Note: the PDK is modified. The flow below ran on ASAP7 with modified .lib files, in which the cells' delays, pin capacitances and power were randomly rescaled. The results are therefore not those of the original ASAP7. The other PDK files (.lef, .gds, wire RC) are unchanged.

`src/rtl/mem_access_unit.sv`:
```
// Byte-addressed load/store requester for a word-addressed data memory; sub-word stores are read-modify-write.
// Latency accept->resp: error 1, load 2, word store 2, sub-word store 3; req_ready low while a request is in flight.
module mem_access_unit #(
  parameter int MEM_DEPTH = 64
) (
  input  logic        clk,
  input  logic        rst,
  input  logic        req_valid,
  output logic        req_ready,
  input  logic        req_write,
  input  logic [1:0]  req_size,
  input  logic        req_unsigned,
  input  logic [31:0] req_addr,
  input  logic [31:0] req_wdata,
  output logic        resp_valid,
  output logic [31:0] resp_rdata,
  output logic        resp_error,
  output logic [31:0] mem_addr,
  output logic [31:0] mem_write_data,
  output logic        MemRead,
  output logic        MemWrite,
  input  logic [31:0] mem_read_data
);

  typedef enum logic [1:0] {IDLE, RD, WR, RESP} state_t;

  state_t      state_q, state_d;
  logic        wr_q, wr_d;
  logic [1:0]  size_q, size_d;
  logic        uns_q, uns_d;
  logic [31:0] addr_q, addr_d;
  logic [31:0] wdata_q, wdata_d;
  logic        req_ready_q, req_ready_d;
  logic        mem_read_q, mem_read_d;
  logic        mem_write_q, mem_write_d;
  logic [31:0] mem_addr_q, mem_addr_d;
  logic [31:0] mem_wdata_q, mem_wdata_d;
  logic        resp_valid_q, resp_valid_d;
  logic [31:0] resp_rdata_q, resp_rdata_d;
  logic        resp_error_q, resp_error_d;
  logic        bad_req;

  function automatic logic [31:0] extract(input logic [31:0] word, input logic [1:0] size,
                                          input logic [1:0] lane, input logic uns);
    logic [7:0]  b;
    logic [15:0] h;
    logic [31:0] r;
    b = word[8*lane +: 8];
    h = word[16*lane[1] +: 16];
    case (size)
      2'b00:   r = uns ? {24'h0, b} : {{24{b[7]}}, b};
      2'b01:   r = uns ? {16'h0, h} : {{16{h[15]}}, h};
      default: r = word;
    endcase
    return r;
  endfunction

  function automatic logic [31:0] merge(input logic [31:0] word, input logic [31:0] wdata,
                                        input logic [1:0] size, input logic [1:0] lane);
    logic [31:0] m;
    m = word;
    case (size)
      2'b00:   m[8*lane +: 8] = wdata[7:0];
      2'b01:   m[16*lane[1] +: 16] = wdata[15:0];
      default: m = wdata;
    endcase
    return m;
  endfunction

  assign bad_req = (req_size == 2'b11) ||
                   (req_size == 2'b01 && req_addr[0]) ||
                   (req_size == 2'b10 && req_addr[1:0] != 2'b00) ||
                   ({2'b00, req_addr[31:2]} >= 32'(MEM_DEPTH));

  // Outputs are registered, so each branch sets the values seen in the state being entered.
  always_comb begin
    state_d      = state_q;
    wr_d         = wr_q;
    size_d       = size_q;
    uns_d        = uns_q;
    addr_d       = addr_q;
    wdata_d      = wdata_q;
    req_ready_d  = 1'b0;
    mem_read_d   = 1'b0;
    mem_write_d  = 1'b0;
    mem_addr_d   = '0;
    mem_wdata_d  = '0;
    resp_valid_d = 1'b0;
    resp_rdata_d = '0;
    resp_error_d = 1'b0;
    case (state_q)
      IDLE: begin
        if (req_valid && req_ready_q) begin
          wr_d    = req_write;
          size_d  = req_size;
          uns_d   = req_unsigned;
          addr_d  = req_addr;
          wdata_d = req_wdata;
          if (bad_req) begin
            state_d      = RESP;
            resp_valid_d = 1'b1;
            resp_error_d = 1'b1;
          end else if (req_write && req_size == 2'b10) begin
            state_d     = WR;
            mem_write_d = 1'b1;
            mem_addr_d  = {2'b00, req_addr[31:2]};
            mem_wdata_d = req_wdata;
          end else begin
            state_d    = RD;
            mem_read_d = 1'b1;
            mem_addr_d = {2'b00, req_addr[31:2]};
          end
        end else begin
          req_ready_d = 1'b1;
        end
      end
      RD: begin
        if (wr_q) begin
          state_d     = WR;
          mem_write_d = 1'b1;
          mem_addr_d  = {2'b00, addr_q[31:2]};
          mem_wdata_d = merge(mem_read_data, wdata_q, size_q, addr_q[1:0]);
        end else begin
          state_d      = RESP;
          resp_valid_d = 1'b1;
          resp_rdata_d = extract(mem_read_data, size_q, addr_q[1:0], uns_q);
        end
      end
      WR: begin
        state_d      = RESP;
        resp_valid_d = 1'b1;
      end
      RESP: begin
        state_d     = IDLE;
        req_ready_d = 1'b1;
      end
      default: state_d = IDLE;
    endcase
  end

  always_ff @(posedge clk or negedge rst) begin
    if (!rst) begin
      state_q      <= IDLE;
      wr_q         <= 1'b0;
      size_q       <= 2'b00;
      uns_q        <= 1'b0;
      addr_q       <= '0;
      wdata_q      <= '0;
      req_ready_q  <= 1'b0;
      mem_read_q   <= 1'b0;
      mem_write_q  <= 1'b0;
      mem_addr_q   <= '0;
      mem_wdata_q  <= '0;
      resp_valid_q <= 1'b0;
      resp_rdata_q <= '0;
      resp_error_q <= 1'b0;
    end else begin
      state_q      <= state_d;
      wr_q         <= wr_d;
      size_q       <= size_d;
      uns_q        <= uns_d;
      addr_q       <= addr_d;
      wdata_q      <= wdata_d;
      req_ready_q  <= req_ready_d;
      mem_read_q   <= mem_read_d;
      mem_write_q  <= mem_write_d;
      mem_addr_q   <= mem_addr_d;
      mem_wdata_q  <= mem_wdata_d;
      resp_valid_q <= resp_valid_d;
      resp_rdata_q <= resp_rdata_d;
      resp_error_q <= resp_error_d;
    end
  end

  assign req_ready      = req_ready_q;
  assign MemRead        = mem_read_q;
  assign MemWrite       = mem_write_q;
  assign mem_addr       = mem_addr_q;
  assign mem_write_data = mem_wdata_q;
  assign resp_valid     = resp_valid_q;
  assign resp_rdata     = resp_rdata_q;
  assign resp_error     = resp_error_q;

endmodule

```
`config.mk`:
```
export PLATFORM = asap7
export DESIGN_NAME = mem_access_unit
export DESIGN_NICKNAME = d
export VERILOG_FILES = /design/src/rtl/mem_access_unit.sv
export SDC_FILE = /design/constraint.sdc
export NUM_CORES = 1
export LEC_CHECK = 0
export BUFFER_PORTS_ARGS = -buffer_cell BUFx2_ASAP7_75t_R
export CORE_MARGIN = 1
export CORE_UTILIZATION = 55
export CORNER = TC
export CTS_BUF_LIST = BUFx8_ASAP7_75t_R
export CTS_CLUSTER_DIAMETER = 5
export CTS_CLUSTER_SIZE = 10
export DETAILED_ROUTE_END_ITERATION = 8
export PLACE_DENSITY = 0.87
export SLEW_MARGIN = 20
export SYNTH_ARGS = -nofsm -noshare
export SYNTH_HDL_FRONTEND = slang
export SYNTH_SLANG_ARGS = --single-unit
export TC_NLDM_LIB_FILES = /design/modified/asap7sc7p5t_AO_RVT_TT_nldm_211120.lib /design/modified/asap7sc7p5t_INVBUF_RVT_TT_nldm_220122.lib /design/modified/asap7sc7p5t_OA_RVT_TT_nldm_211120.lib /design/modified/asap7sc7p5t_SIMPLE_RVT_TT_nldm_211120.lib /design/modified/asap7sc7p5t_SEQ_RVT_TT_nldm_220123.lib
```
`constraint.sdc`:
```
# times in ps, capacitances in fF
create_clock -name clk -period 420 [get_ports clk]
set_clock_uncertainty 20 [all_clocks]
set_input_delay 42 -clock clk [delete_from_list [all_inputs] [get_ports clk]]
set_output_delay 42 -clock clk [all_outputs]
set_load 0.5 [all_outputs]
```
`asap7_excerpts/config.mk`:
```
# From asap7/config.mk (excerpt)
# The design's config.mk overrides what is set with ?=.
export DONT_USE_CELLS          = *x1p*_ASAP7* *xp*_ASAP7*
export DONT_USE_CELLS          += SDF* ICG*
export IO_PLACER_H             ?= M4
export IO_PLACER_V             ?= M5
export MIN_ROUTING_LAYER       ?= M2
export MIN_CLK_ROUTING_LAYER   ?= M4
export MAX_ROUTING_LAYER       ?= M7
```
`asap7_excerpts/tech.lef`:
```
# From asap7/lef/asap7_tech_1x_201209.lef (excerpt)
LAYER M1
  TYPE ROUTING ;
  DIRECTION VERTICAL ;
  PITCH 0.036 ;
  WIDTH 0.018 ;
END M1
LAYER M2
  TYPE ROUTING ;
  DIRECTION HORIZONTAL ;
  WIDTH 0.018 ;
  PITCH 0.045 0.036 ;
END M2
LAYER M3
  TYPE ROUTING ;
  DIRECTION VERTICAL ;
  PITCH 0.036 ;
  WIDTH 0.018 ;
END M3
LAYER M4
  TYPE ROUTING ;
  DIRECTION HORIZONTAL ;
  PITCH 0.048 ;
  WIDTH 0.024 ;
END M4
LAYER M5
  TYPE ROUTING ;
  DIRECTION VERTICAL ;
  PITCH 0.048 ;
  WIDTH 0.024 ;
END M5
LAYER M6
  TYPE ROUTING ;
  DIRECTION HORIZONTAL ;
  PITCH 0.064 ;
  WIDTH 0.032 ;
END M6
LAYER M7
  TYPE ROUTING ;
  DIRECTION VERTICAL ;
  PITCH 0.064 ;
  WIDTH 0.032 ;
  TYPE ROUTING ;
  DIRECTION VERTICAL ;
END M7
# From asap7/lef/asap7sc7p5t_28_R_1x_220121a.lef (excerpt)
SITE asap7sc7p5t
  CLASS CORE ;
  SIZE 0.054 BY 0.270 ;
END asap7sc7p5t
```
`asap7_excerpts/setRC.tcl`:
```
# From asap7/setRC.tcl (excerpt)
# kohm/um and fF/um, for estimates until the routed wires are extracted.
set_layer_rc -layer M2 -resistance 4.62311E-02 -capacitance 1.84542E-01
set_layer_rc -layer M3 -resistance 3.63251E-02 -capacitance 1.53955E-01
set_layer_rc -layer M4 -resistance 2.03083E-02 -capacitance 1.89434E-01
set_layer_rc -layer M5 -resistance 1.93005E-02 -capacitance 1.71593E-01
set_layer_rc -layer M6 -resistance 1.18619E-02 -capacitance 1.76146E-01
set_layer_rc -layer M7 -resistance 1.25311E-02 -capacitance 1.47030E-01
set_wire_rc -signal -resistance 3.23151E-02 -capacitance 1.73323E-01
set_wire_rc -clock -resistance 5.13971E-02 -capacitance 1.44549E-01
```
`asap7_excerpts/modified/cells.lib`:
```
/* Modified .lib (not the original ASAP7 values) */
/* Excerpt of the modified library that the flow read. It holds, for a selection of cell families,
   the type with the most total area after synthesis of the first run. It also covers part of the
   worst setup path after layout of the first run. Delay tables are given for some arcs of that
   path, cut to the rows and columns near its slews and loads. Where several tables fit an arc's
   edges, the slowest sets its delay; tables that set no delay on this path are left out. Further
   tables are examples, with their first few index points only. All files have the units and
   conditions of the first. Other cells, attributes and tables are omitted. */
/* /design/modified/asap7sc7p5t_AO_RVT_TT_nldm_211120.lib (modified) */
library (asap7sc7p5t_AO_RVT_TT_nldm_211120) {
  delay_model : table_lookup;
  capacitive_load_unit (1,ff);
  leakage_power_unit : "1pW";
  time_unit : "1ps";
  voltage_unit : "1V";
  nom_voltage : 0.7;
  lu_table_template (delay_template_7x7_x1) {
    variable_1 : input_net_transition;
    variable_2 : total_output_net_capacitance;
  }
  power_lut_template (power_template_7x7_x1) {
    variable_1 : input_transition_time;
    variable_2 : total_output_net_capacitance;
  }
  cell (AO21x1_ASAP7_75t_R) {
    area : 0.08748;
    leakage_power () {
      value : 103.133;
    }
    pin (Y) {
      direction : output;
      function : "(A1 * A2) + (B)";
      max_capacitance : 46.08;
      timing () {
        related_pin : "B";
        timing_sense : positive_unate;
        timing_type : combinational;
        when : "(!A1 * A2)";
        cell_fall (delay_template_7x7_x1) {
          index_1 ("20, 40, 80");
          index_2 ("5.76, 11.52");
          values ( \
            "75.4121, 108.685", \
            "83.4852, 116.797", \
            "95.2876, 128.902" \
          );
        }
      }
      internal_power () {
        related_pin : "B";
        when : "(!A1 * !A2)";
        rise_power (power_template_7x7_x1) {
          index_1 ("5, 10, 20");
          index_2 ("0.72, 1.44");
          values ( \
            "0.14049, 0.146125", \
            "0.134708, 0.140024", \
            "0.129042, 0.133523" \
          );
        }
      }
    }
    pin (A1) {
      direction : input;
      capacitance : 0.483742;
    }
    pin (A2) {
      direction : input;
      capacitance : 0.495917;
    }
    pin (B) {
      direction : input;
      capacitance : 0.496541;
    }
  }
  cell (AO222x2_ASAP7_75t_R) {
    area : 0.17496;
    pin (Y) {
      direction : output;
      function : "(A1 * A2) + (B1 * B2) + (C1 * C2)";
      max_capacitance : 92.16;
      timing () {
        related_pin : "C1";
        timing_sense : positive_unate;
        timing_type : combinational;
        when : "(A1 * !A2 * B1 * !B2 * C2)";
        cell_fall (delay_template_7x7_x1) {
          index_1 ("40, 80, 160");
          index_2 ("1.44, 2.88");
          values ( \
            "87.7336, 94.9794", \
            "106.724, 114.696", \
            "135.618, 144.121" \
          );
        }
      }
    }
    pin (A1) {
      direction : input;
      capacitance : 0.476724;
    }
    pin (A2) {
      direction : input;
      capacitance : 0.447759;
    }
    pin (B1) {
      direction : input;
      capacitance : 0.473626;
    }
    pin (B2) {
      direction : input;
      capacitance : 0.43417;
    }
    pin (C1) {
      direction : input;
      capacitance : 0.512555;
    }
    pin (C2) {
      direction : input;
      capacitance : 0.474835;
    }
  }
  cell (AO32x1_ASAP7_75t_R) {
    area : 0.11664;
    pin (Y) {
      direction : output;
      function : "(A1 * A2 * A3) + (B1 * B2)";
      max_capacitance : 46.08;
      timing () {
        related_pin : "B1";
        timing_sense : positive_unate;
        timing_type : combinational;
        when : "(A1 * A2 * !A3 * B2)";
        cell_fall (delay_template_7x7_x1) {
          index_1 ("10, 20, 40, 80");
          index_2 ("0.72, 1.44, 2.88");
          values ( \
            "52.2973, 58.5424, 68.4942", \
            "57.4595, 63.5439, 73.6738", \
            "69.0121, 75.0719, 85.0474", \
            "86.6633, 93.0282, 103.492" \
          );
        }
      }
    }
    pin (A1) {
      direction : input;
      capacitance : 0.437087;
    }
    pin (A2) {
      direction : input;
      capacitance : 0.362679;
    }
    pin (A3) {
      direction : input;
      capacitance : 0.404834;
    }
    pin (B1) {
      direction : input;
      capacitance : 0.385454;
    }
    pin (B2) {
      direction : input;
      capacitance : 0.348986;
    }
  }
}
/* /design/modified/asap7sc7p5t_INVBUF_RVT_TT_nldm_220122.lib (modified) */
library (asap7sc7p5t_INVBUF_RVT_TT_nldm_211120) {
  lu_table_template (delay_template_7x7_x1) {
    variable_1 : input_net_transition;
    variable_2 : total_output_net_capacitance;
  }
  cell (BUFx2_ASAP7_75t_R) {
    area : 0.0729;
    leakage_power () {
      value : 90.0412;
    }
    pin (Y) {
      direction : output;
      function : "A";
      max_capacitance : 92.16;
      timing () {
        related_pin : "A";
        timing_sense : positive_unate;
        timing_type : combinational;
        cell_rise (delay_template_7x7_x1) {
          index_1 ("5, 10, 20");
          index_2 ("1.44, 2.88, 5.76");
          values ( \
            "16.1108, 19.265, 24.949", \
            "17.8019, 20.8899, 26.678", \
            "20.8752, 23.9841, 29.643" \
          );
        }
      }
    }
    pin (A) {
      direction : input;
      capacitance : 0.480851;
    }
  }
  cell (INVx1_ASAP7_75t_R) {
    area : 0.04374;
    leakage_power () {
      value : 31.7185;
    }
    pin (Y) {
      direction : output;
      function : "!A";
      max_capacitance : 46.08;
      timing () {
        related_pin : "A";
        timing_sense : negative_unate;
        timing_type : combinational;
        cell_fall (delay_template_7x7_x1) {
          index_1 ("40, 80");
          index_2 ("2.88, 5.76, 11.52, 23.04");
          values ( \
            "31.4665, 44.8627, 68.6784, 116.134", \
            "42.4916, 60.3424, 87.0863, 134.602" \
          );
        }
      }
    }
    pin (A) {
      direction : input;
      capacitance : 0.582732;
    }
  }
}
/* /design/modified/asap7sc7p5t_OA_RVT_TT_nldm_211120.lib (modified) */
library (asap7sc7p5t_OA_RVT_TT_nldm_211120) {
  lu_table_template (delay_template_7x7_x1) {
    variable_1 : input_net_transition;
    variable_2 : total_output_net_capacitance;
  }
  cell (OA21x2_ASAP7_75t_R) {
    area : 0.10206;
    leakage_power () {
      value : 106.693;
    }
    pin (Y) {
      direction : output;
      function : "(A1 * B) + (A2 * B)";
      max_capacitance : 92.16;
      timing () {
        related_pin : "A1";
        timing_sense : positive_unate;
        timing_type : combinational;
        cell_rise (delay_template_7x7_x1) {
          index_1 ("5, 10");
          index_2 ("1.44, 2.88");
          values ( \
            "24.4005, 28.6667", \
            "26.1599, 30.4232" \
          );
        }
      }
    }
    pin (A1) {
      direction : input;
      capacitance : 0.582418;
    }
    pin (A2) {
      direction : input;
      capacitance : 0.614136;
    }
    pin (B) {
      direction : input;
      capacitance : 0.601287;
    }
  }
}
/* /design/modified/asap7sc7p5t_SIMPLE_RVT_TT_nldm_211120.lib (modified) */
library (asap7sc7p5t_SIMPLE_RVT_TT_nldm_211120) {
  lu_table_template (delay_template_7x7_x1) {
    variable_1 : input_net_transition;
    variable_2 : total_output_net_capacitance;
  }
  power_lut_template (power_template_7x7_x1) {
    variable_1 : input_transition_time;
    variable_2 : total_output_net_capacitance;
  }
  cell (AND2x2_ASAP7_75t_R) {
    area : 0.08748;
    leakage_power () {
      value : 112.34;
    }
    pin (Y) {
      direction : output;
      function : "(A * B)";
      max_capacitance : 92.16;
      timing () {
        related_pin : "A";
        timing_sense : positive_unate;
        timing_type : combinational;
        cell_rise (delay_template_7x7_x1) {
          index_1 ("5, 10");
          index_2 ("1.44, 2.88");
          values ( \
            "31.1983, 36.9513", \
            "33.1431, 38.8787" \
          );
        }
      }
    }
    pin (A) {
      direction : input;
      capacitance : 0.570325;
    }
    pin (B) {
      direction : input;
      capacitance : 0.62106;
    }
  }
  cell (NAND2x1_ASAP7_75t_R) {
    area : 0.08748;
    leakage_power () {
      value : 72.9884;
    }
    pin (Y) {
      direction : output;
      function : "(!A) + (!B)";
      max_capacitance : 46.08;
      timing () {
        related_pin : "A";
        timing_sense : negative_unate;
        timing_type : combinational;
        cell_rise (delay_template_7x7_x1) {
          index_1 ("5, 10");
          index_2 ("0.72, 1.44, 2.88");
          values ( \
            "15.7732, 20.2788, 29.0667", \
            "18.3806, 23.0341, 31.7926" \
          );
        }
      }
    }
    pin (A) {
      direction : input;
      capacitance : 0.891165;
    }
    pin (B) {
      direction : input;
      capacitance : 0.891298;
    }
  }
  cell (NOR2x1_ASAP7_75t_R) {
    area : 0.08748;
    leakage_power () {
      value : 65.6502;
    }
    pin (Y) {
      direction : output;
      function : "(!A * !B)";
      max_capacitance : 46.08;
      timing () {
        related_pin : "A";
        timing_sense : negative_unate;
        timing_type : combinational;
        cell_rise (delay_template_7x7_x1) {
          index_1 ("5, 10, 20");
          index_2 ("0.72, 1.44, 2.88");
          values ( \
            "15.1937, 19.7867, 28.835", \
            "17.6552, 22.2845, 31.3798", \
            "21.5634, 26.7146, 35.8587" \
          );
        }
      }
      internal_power () {
        related_pin : "B";
        rise_power (power_template_7x7_x1) {
          index_1 ("5, 10, 20");
          index_2 ("0.72, 1.44, 2.88");
          values ( \
            "0.237204, 0.241853, 0.245194", \
            "0.229684, 0.236837, 0.238821", \
            "0.22452, 0.228332, 0.232567" \
          );
        }
      }
    }
    pin (A) {
      direction : input;
      capacitance : 1.16158;
    }
    pin (B) {
      direction : input;
      capacitance : 1.17993;
    }
  }
  cell (OR3x1_ASAP7_75t_R) {
    area : 0.08748;
    leakage_power () {
      value : 84.9564;
    }
    pin (Y) {
      direction : output;
      function : "(A) + (B) + (C)";
      max_capacitance : 46.08;
      timing () {
        related_pin : "A";
        timing_sense : positive_unate;
        timing_type : combinational;
        cell_rise (delay_template_7x7_x1) {
          index_1 ("5, 10, 20");
          index_2 ("0.72, 1.44, 2.88");
          values ( \
            "19.5579, 24.0565, 32.6056", \
            "22.0212, 26.5113, 35.0739", \
            "26.2474, 30.7484, 39.3204" \
          );
        }
      }
    }
    pin (A) {
      direction : input;
      capacitance : 0.461377;
    }
    pin (B) {
      direction : input;
      capacitance : 0.431388;
    }
    pin (C) {
      direction : input;
      capacitance : 0.431611;
    }
  }
  cell (TIEHIx1_ASAP7_75t_R) {
    area : 0.04374;
    leakage_power () {
      value : 0.666393;
    }
    pin (H) {
      direction : output;
      function : "1";
    }
  }
}
/* /design/modified/asap7sc7p5t_SEQ_RVT_TT_nldm_220123.lib (modified) */
library (asap7sc7p5t_SEQ_RVT_TT_nldm_220123) {
  lu_table_template (delay_template_7x7) {
    variable_1 : input_net_transition;
    variable_2 : total_output_net_capacitance;
  }
  power_lut_template (passive_power_template_7x1) {
    variable_1 : input_transition_time;
  }
  cell (DFFASRHQNx1_ASAP7_75t_R) {
    area : 0.37908;
    leakage_power () {
      value : 259.7;
    }
    pin (QN) {
      direction : output;
      function : "IQN";
      max_capacitance : 46.08;
      timing () {
        related_pin : "CLK";
        timing_sense : non_unate;
        timing_type : rising_edge;
        cell_rise (delay_template_7x7) {
          index_1 ("10, 20, 40");
          index_2 ("1.44, 2.88, 5.76");
          values ( \
            "66.343, 76.0727, 92.1558", \
            "70.1879, 79.907, 95.9846", \
            "76.5299, 86.2615, 102.344" \
          );
        }
      }
    }
    pin (CLK) {
      direction : input;
      capacitance : 0.439754;
      internal_power () {
        when : "(!D * !RESETN * !SETN * !QN)";
        rise_power (passive_power_template_7x1) {
          index_1 ("5, 10, 20");
          values ( \
            "0.368479, 0.364469, 0.357735" \
          );
        }
      }
    }
    pin (D) {
      direction : input;
      capacitance : 0.533595;
    }
    pin (RESETN) {
      direction : input;
      capacitance : 0.7028;
    }
    pin (SETN) {
      direction : input;
      capacitance : 1.02548;
    }
    ff (IQN,IQNN) {
      clear : "!SETN";
      clocked_on : "CLK";
      next_state : "!D";
      preset : "!RESETN";
    }
  }
}
```
(results with the modified .lib)
# Use of the excerpt's cells after synthesis of the first run
[synth_cells_by_type]
columns = ["cell", "count", "total_area_um2"]
rows = [
  ["DFFASRHQNx1", 169, 64.065],
  ["AO21x1", 111, 9.710],
  ["NOR2x1", 70, 6.124],
  ["INVx1", 139, 6.080],
  ["AO32x1", 47, 5.482],
  ["AND2x2", 59, 5.161],
  ["OA21x2", 46, 4.695],
  ["BUFx2", 55, 4.010],
  ["AO222x2", 14, 2.449],
  ["OR3x1", 12, 1.050],
  ["NAND2x1", 6, 0.525],
  ["TIEHIx1", 1, 0.044],
  ["types not in the excerpt (18)", 117, 11.431],
  ["all cells", 846, 120.824],
]

# Cell delays on the worst setup path of the routed design of the first run
# With extracted wires. A load is pins plus wire; the timer also models wire resistance, so a delay can differ from the table's value at that load.
[layout_launch]
kind = "register to register"
launch_clock_arrival_ps = 58.0
[layout_arcs]
columns = ["cell", "pins", "edge_in_out", "input_wire_delay_ps", "input_transition_ps", "load_cap_fF", "cell_delay_ps"]
rows = [
  ["DFFASRHQNx1", "CLK->QN", "rise->rise", 0.0, 16.7, 2.51, 76.1],
  ["INVx1", "A->Y", "rise->fall", 0.1, 41.4, 7.87, 53.6],
  ["AO21x1", "B->Y", "fall->fall", 0.5, 78.7, 5.76, 94.5],
  ["AO222x2", "C1->Y", "fall->fall", 0.8, 80.9, 0.69, 102.9],
  ["AO32x1", "B1->Y", "fall->fall", 0.1, 24.8, 0.91, 61.8],
]
[layout_capture]
arrival_ps = 448.5
required_time_ps = 452.8
slack_ps = 4.2

(results with the modified .lib)
==> metrics.txt, run 1 <==
clock root cell=BUFx8; n_diodes=0; LEAKAGE=~0.080 µW; peak supply drop=roughly 5.2 mV; Ports=204; global route overflow=0; HP Class=primary input to flop; hpwl dp=~2000 µm; Worst Path Buf+Inv=1; pins over their slew limit=0; CP Cell Sequence=INVx1, AO21x1, AO222x2, AO32x1; Worst Path Arrival=roughly 450 ps; Max Clk Rate=roughly 2400 MHz; Synth Area per Inst=~0.14 µm²; PwrDens=approximately 14000 nW/µm²; clock transition at the registers of the reported paths=between 15 and 20 ps; Final Hold Vio Count=0; minimum hold slack=between 1 and 1.5 ps; DR iter-0 viols=399; total CTS buffers=17; Distinct cells, synth=30; critical path class=flop to flop; FF/Latch Area=about 64 µm²; Post-CTS Setup Inserts=0; final net count=between 1000 and 1500; drc violations=0; Die ar.=around 280 µm²; vias in the first global route=roughly 8500; area post-placement=between 100 and 150 µm²; fin area=~150 µm²; CTS tree=built; Layout area overhead=24.7%; CP delay by family, top=compound AO/OA/AOI/OAI gates; Resized Gates After CTS=0; GR Util All Layers=12.1%; drt pass-1 iters=4; port bufs=201; multi-input combinational cell area=42.7 µm²; Setup TNS Final=0 ps; FP Rows=54; Worst-Margin Slew=approximately 190 ps; Max-Cap Viols=0; Mapped Cells=846; Core ar.=between 200 and 250 µm²; Chip Width=between 15 and 20 µm; WL/cell=about 2.1 µm; Setup violations, final=0; worst-skew pair later-pin latency=between 50 and 60 ps; sequential fraction of the synthesis area=between 50% and 60%; cts hold-fix bufs=44; synthesized area=about 120 µm²; Final Critical Period=416 ps; Setup crit end kind=flop; Crit path required time=roughly 450 ps; Antenna Nets Post-Route=0; CP max stage cell=AO222x2; fillers=1106; largest net degree at the start of global routing=74; htree depth=4; CP startpoint kind=flop; DR vias=a little over 9000; final worst-path cycle share=99.0%; Die Ht=around 17 µm; CP max FO=12; share of layout cells above drive strength 1=roughly 37%; Initial Utilization=56.2%; total clock sinks=169; post-synthesis sequential element count=around 170; RSZ-0062 raised after global routing=no; Post-Route WL=2830 µm; Slowest Stage Delay on Critical Path=about 100 ps; status=completed; Vias/cell=between 6 and 7; GP Congestion=about 0.6; Slew Limit Headroom=roughly two fifths; first-pass GRT wire length=between 4000 and 5000 µm; Longest Clk Path Bufs=2; Synth warnings=1
## final timing paths
| check | slack (ps) | end | cells after the start | start |
|---|---|---|---|---|
| hold reg to reg | 55 | mem_addr[22] | 1 | addr_q[24] |
| setup reg to reg | 4 | mem_write_data[8] | 4 | size_q[1] |
| setup / recovery | 4 | mem_write_data[8] | 4 | size_q[1] |
| min in group asynchronous | 6 | wdata_q[6] | 3 | rst |
| hold / removal | 1 | mem_write_data[0] | 2 | req_wdata[0] |
| max in group asynchronous | 244 | wdata_q[27] | 4 | rst |
## stage by stage
step | cells | power (µW) | utilization [%] | setup slack [ps]
finish | 1342 | 2120 | 70.1 | 4.25
global route | 1342 | 2170 | 70.1 | 4.29
CTS | 1331 | 2110 | 69.7 | 12.2
detailed placement | 1255 | 1740 | 65.6 | 17.9
global placement | 1255 | 1730 | 65.6 | 28.9
floorplan | 1015 | 1600 | - | 30.6
## cell families after synthesis
group / after synthesis / share of synthesized area, %
other cells: 2 / 0.0724
compound gates: 227 / 19.5
flops: 169 / 53.0
simple gates: 212 / 15.8
buf+inv: 236 / 11.6
## routing by layer
metal  vias up  routed length, µm  track usage [%]
M1        3336                  -                -
M6           0                  0                0
M2        4825                882             26.9
M7           -                  0                0
M3         875               1410             24.3
M4         174                383             3.89
M5           0                153             4.45
## synthesized netlist by cell type, drive strengths merged
library cell	number	area share (%)
DFFASRHQN	169	53
INV	140	5.1
AO21	111	8.0
BUF	96	6.5
NOR2	72	5.3
AND2	62	4.6
AO32	47	4.5
OA21	46	3.9
AND3	44	3.3
AO222	14	2.0
OR3	12	0.87
NAND2	6	0.43
OR2	6	0.43
OR4	6	0.51
AND4	4	0.35
OA211	3	0.29
AOI211	2	0.29
AOI21	2	0.19
AO221	1	0.13
OAI21	1	0.097
TIEHI	1	0.036
TIELO	1	0.036
## layout by cell type, fill, tap and decap left out
cell          Yosys  final
AND2x2           59     59
AND2x4            3      3
AND3x1           43     43
AND3x4            1      1
AND4x1            3      3
AND4x2            1      1
AO21x1          111    111
AO221x2           1      1
AO222x2          14     14
AO32x1           47     47
AOI211x1          2      2
AOI21x1           2      2
BUFx2            55    255
BUFx3            36     18
BUFx4             0      1
BUFx6f            4      9
BUFx8             0     18
CKINVDCx5p33      0      1
CKINVDCx6p67      0      4
DFFASRHQNx1     169    169
INVx1           139    140
INVx2             0      1
INVx3             1      3
INVx4             0      2
INVx5             0      2
INVx6             0      1
NAND2x1           6      6
NOR2x1           70     70
NOR2x2            2      2
OA211x2           3      3
OA21x2           46     46
OAI21x1           1      1
OR2x2             6      6
OR3x1            12     12
OR4x1             6      6
TIEHIx1           1    169
TIELOx1           1      2
## registers in the layout (all words and copies together), names as in the netlist
register and count:
wr_q 1, wdata_q 32, req_ready 1, mem_write_data 32
addr_q 32, state_q 2, MemWrite 1, mem_addr 30
size_q 2, resp_rdata 32, MemRead 1, resp_valid 1
resp_error 1, uns_q 1
## layout make-up
class | count | area share [%]
tie cells | 171 | 4.96
inverters | 140 | 4.08
clock buffers | 18 | 2.09
well taps | 108 | 2.09
repair buffers | 283 | 14.3
flip-flops and latches | 169 | 42.5
multi-input cells | 439 | 28.3
clock inverters | 14 | 1.64
## power breakdown
group / internal [µW] / switching [µW] / leakage (µW) / total (µW)
sequential: 799 / 84.4 / 0.0236 / 883
clock: 178 / 186 / 0.00388 / 364
combinational: 462 / 410 / 0.0521 / 872
Power figures use the tool's default switching activity.
==> run 2, diff against run 1 <==
--- a/config.mk
+++ b/config.mk
@@ -15,3 +15,4 @@
 export DETAILED_ROUTE_END_ITERATION = 8
-export PLACE_DENSITY = 0.87
+export GPL_TIMING_DRIVEN = 0
+export PLACE_DENSITY = 0.83
 export SLEW_MARGIN = 20
==> constraint.sdc (replaced) <==
# times in ps, capacitances in fF
create_clock -name clk -period 420 [get_ports clk]
set_clock_uncertainty 20 [all_clocks]
set_input_delay 84 -clock clk [delete_from_list [all_inputs] [get_ports clk]]
set_output_delay 84 -clock clk [all_outputs]
set_load 0.5 [all_outputs]
(results with the modified .lib)
==> metrics.txt, run 2 (synthesis results as in run 1) <==
status=completed; Initial Utilization=56.2%; Chip Width=16.8 µm; CP startpoint kind=flop; global route overflow=0; commonest non-fill, non-tap cell in the layout=BUFx2; CP Cell Sequence=BUFx6f, AND2x4, AND3x1, BUFx2, AO222x2, AO32x1, BUFx3; CP max FO=10; clock root cell=BUFx8; Vias/cell=approximately 6.8; Slew Limit Headroom=between 60 and 70%; WL/cell=approximately 2.1 µm; Core ar.=215 µm²; Max Clk Rate=2450 MHz; Post-Route WL=around 2900 µm; final worst-path cycle share=just under 100%; FP Rows=54; share of layout cells above drive strength 1=a little under two fifths; most frequent cells in the layout=BUFx2 (255), DFFASRHQNx1 (169), TIEHIx1 (169); total CTS buffers=17; Die ar.=283 µm²; post-route setup slack=11.7 ps; final net count=approximately 1300; GR Util All Layers=between 10% and 20%; RSZ-0062 raised after global routing=no; Antenna Nets Post-Route=0; Setup crit end kind=flop; PwrDens=14200 nW/µm²; Setup TNS Final=0 ps; first-pass GRT wire length=roughly 4400 µm; Die Ht=~17 µm; critical path class=flop to flop; clock transition at the registers of the reported paths=between 15 and 20 ps; port bufs=201; CTS tree=built; Max-Cap Viols=0; Slowest Stage Delay on Critical Path=82 ps; Worst Path Buf+Inv=3; vias in the first global route=8611; Longest Clk Path Bufs=2; hpwl dp=about 2300 µm; peak supply drop=a little over 5 mV; Worst-Margin Slew=between 100 and 150 ps; n_diodes=0; Setup violations, final=0; CP delay by family, top=compound AO/OA/AOI/OAI gates; LEAKAGE=0.0842 µW; Final Critical Period=between 400 and 500 ps; Crit path required time=454 ps; HP Class=primary input to async pin; Worst Path Arrival=approximately 440 ps; Ports=204; CP max stage cell=AO222x2; largest net degree at the start of global routing=67; drt pass-1 iters=4; Layout area overhead=26.7%; Final Hold Vio Count=0; GP Congestion=roughly 0.63; pins over their slew limit=0; total clock sinks=169; DR iter-0 viols=210; drc violations=0; htree depth=4; DR vias=around 9300; DP Worst Slack=-37.5 ps; worst-skew pair later-pin latency=between 50 and 60 ps
==> run 2: cell types whose count changed in the layout (fill, tap and decap cells not counted), moves of 2 or more <==
| cell | previous run | this run |
|---|---|---|
| CKINVDCx6p67 | 4 | 2 |
| INVx8 | 0 | 2 |
| INVx1 | 140 | 137 |
| CKINVDCx8 | 0 | 2 |
| BUFx16f | 0 | 2 |
| BUFx3 | 18 | 38 |
| BUFx6f | 9 | 4 |
==> run 2: cell type report <==
class | instances | area (µm²)
clock buffer | 17 | 2.97
multi-input combinational | 439 | 42.7
sequential | 169 | 64.1
timing repair buffer | 205 | 15.5
fill | 1143 | 61.8
buffer | 96 | 7.86
tie | 171 | 7.48
clock inverter | 15 | 3.16
tap | 108 | 3.15
inverter | 140 | 6.18
==> run 2: stage by stage <==
| stage | utilization, % | hold WS [ps] | cell area [µm²] | instances | power (µW) |
|---|---|---|---|---|---|
| final | 71.2 | 1.72 | 153 | 1360 | 2170 |
| after global routing | 71.2 | 2.23 | 153 | 1360 | 2230 |
| after CTS | 71.2 | 5.09 | 153 | 1358 | 2160 |
| after detailed placement | 68.3 | 60.3 | 147 | 1326 | 1790 |
| after global placement | 67.9 | 59.4 | 146 | 1324 | 1770 |
| after floorplan | - | 39.9 | 128 | 1015 | 1600 |
==> run 2: worst paths after layout <==
kind,startpoint,endpoint,slack [ps],cells after the start
setup / recovery,size_q[0],mem_write_data[15],12,7
hold / removal,rst,mem_write_data[4],2,1
setup reg to reg,size_q[0],mem_write_data[15],12,7
hold reg to reg,addr_q[30],mem_addr[28],58,1
max in group asynchronous,rst,wdata_q[16],277,2
min in group clk,req_addr[11],addr_q[11],29,2
==> run 2: power by group <==
part           switching (µW)  leakage [µW]  internal [µW]  total [µW]
logic                     424        0.0564            486         910
registers                81.2        0.0236            798         880
clock network             200       0.00415            178         379
total                     706        0.0842           1460        2170
==> run 2: metal layers <==
metal  vias to the layer above  wire, µm  GRT usage, %
M2                        4874       891          27.5
M1                        3372         -             -
M7                           -         0             0
M3                         867      1390          24.3
M5                           4       196          5.30
M4                         194       396          3.74
M6                           0         0             0
==> run 2: timing repair <==
item                                    in CTS  in global routing
hold buffers                                 0                  0
endpoints found under the setup margin      10                 10
pin swaps                                    0                  1
setup buffers                                0                  2
resized for setup                            3                  1
==> run 2: worst register-to-register path: stages (launching register included) <==
cell and delay (ps):
DFFASRHQNx1 69, BUFx6f 25, AND2x4 38, AND3x1 47, BUFx2 37, AO222x2 82
AO32x1 64, BUFx3 22
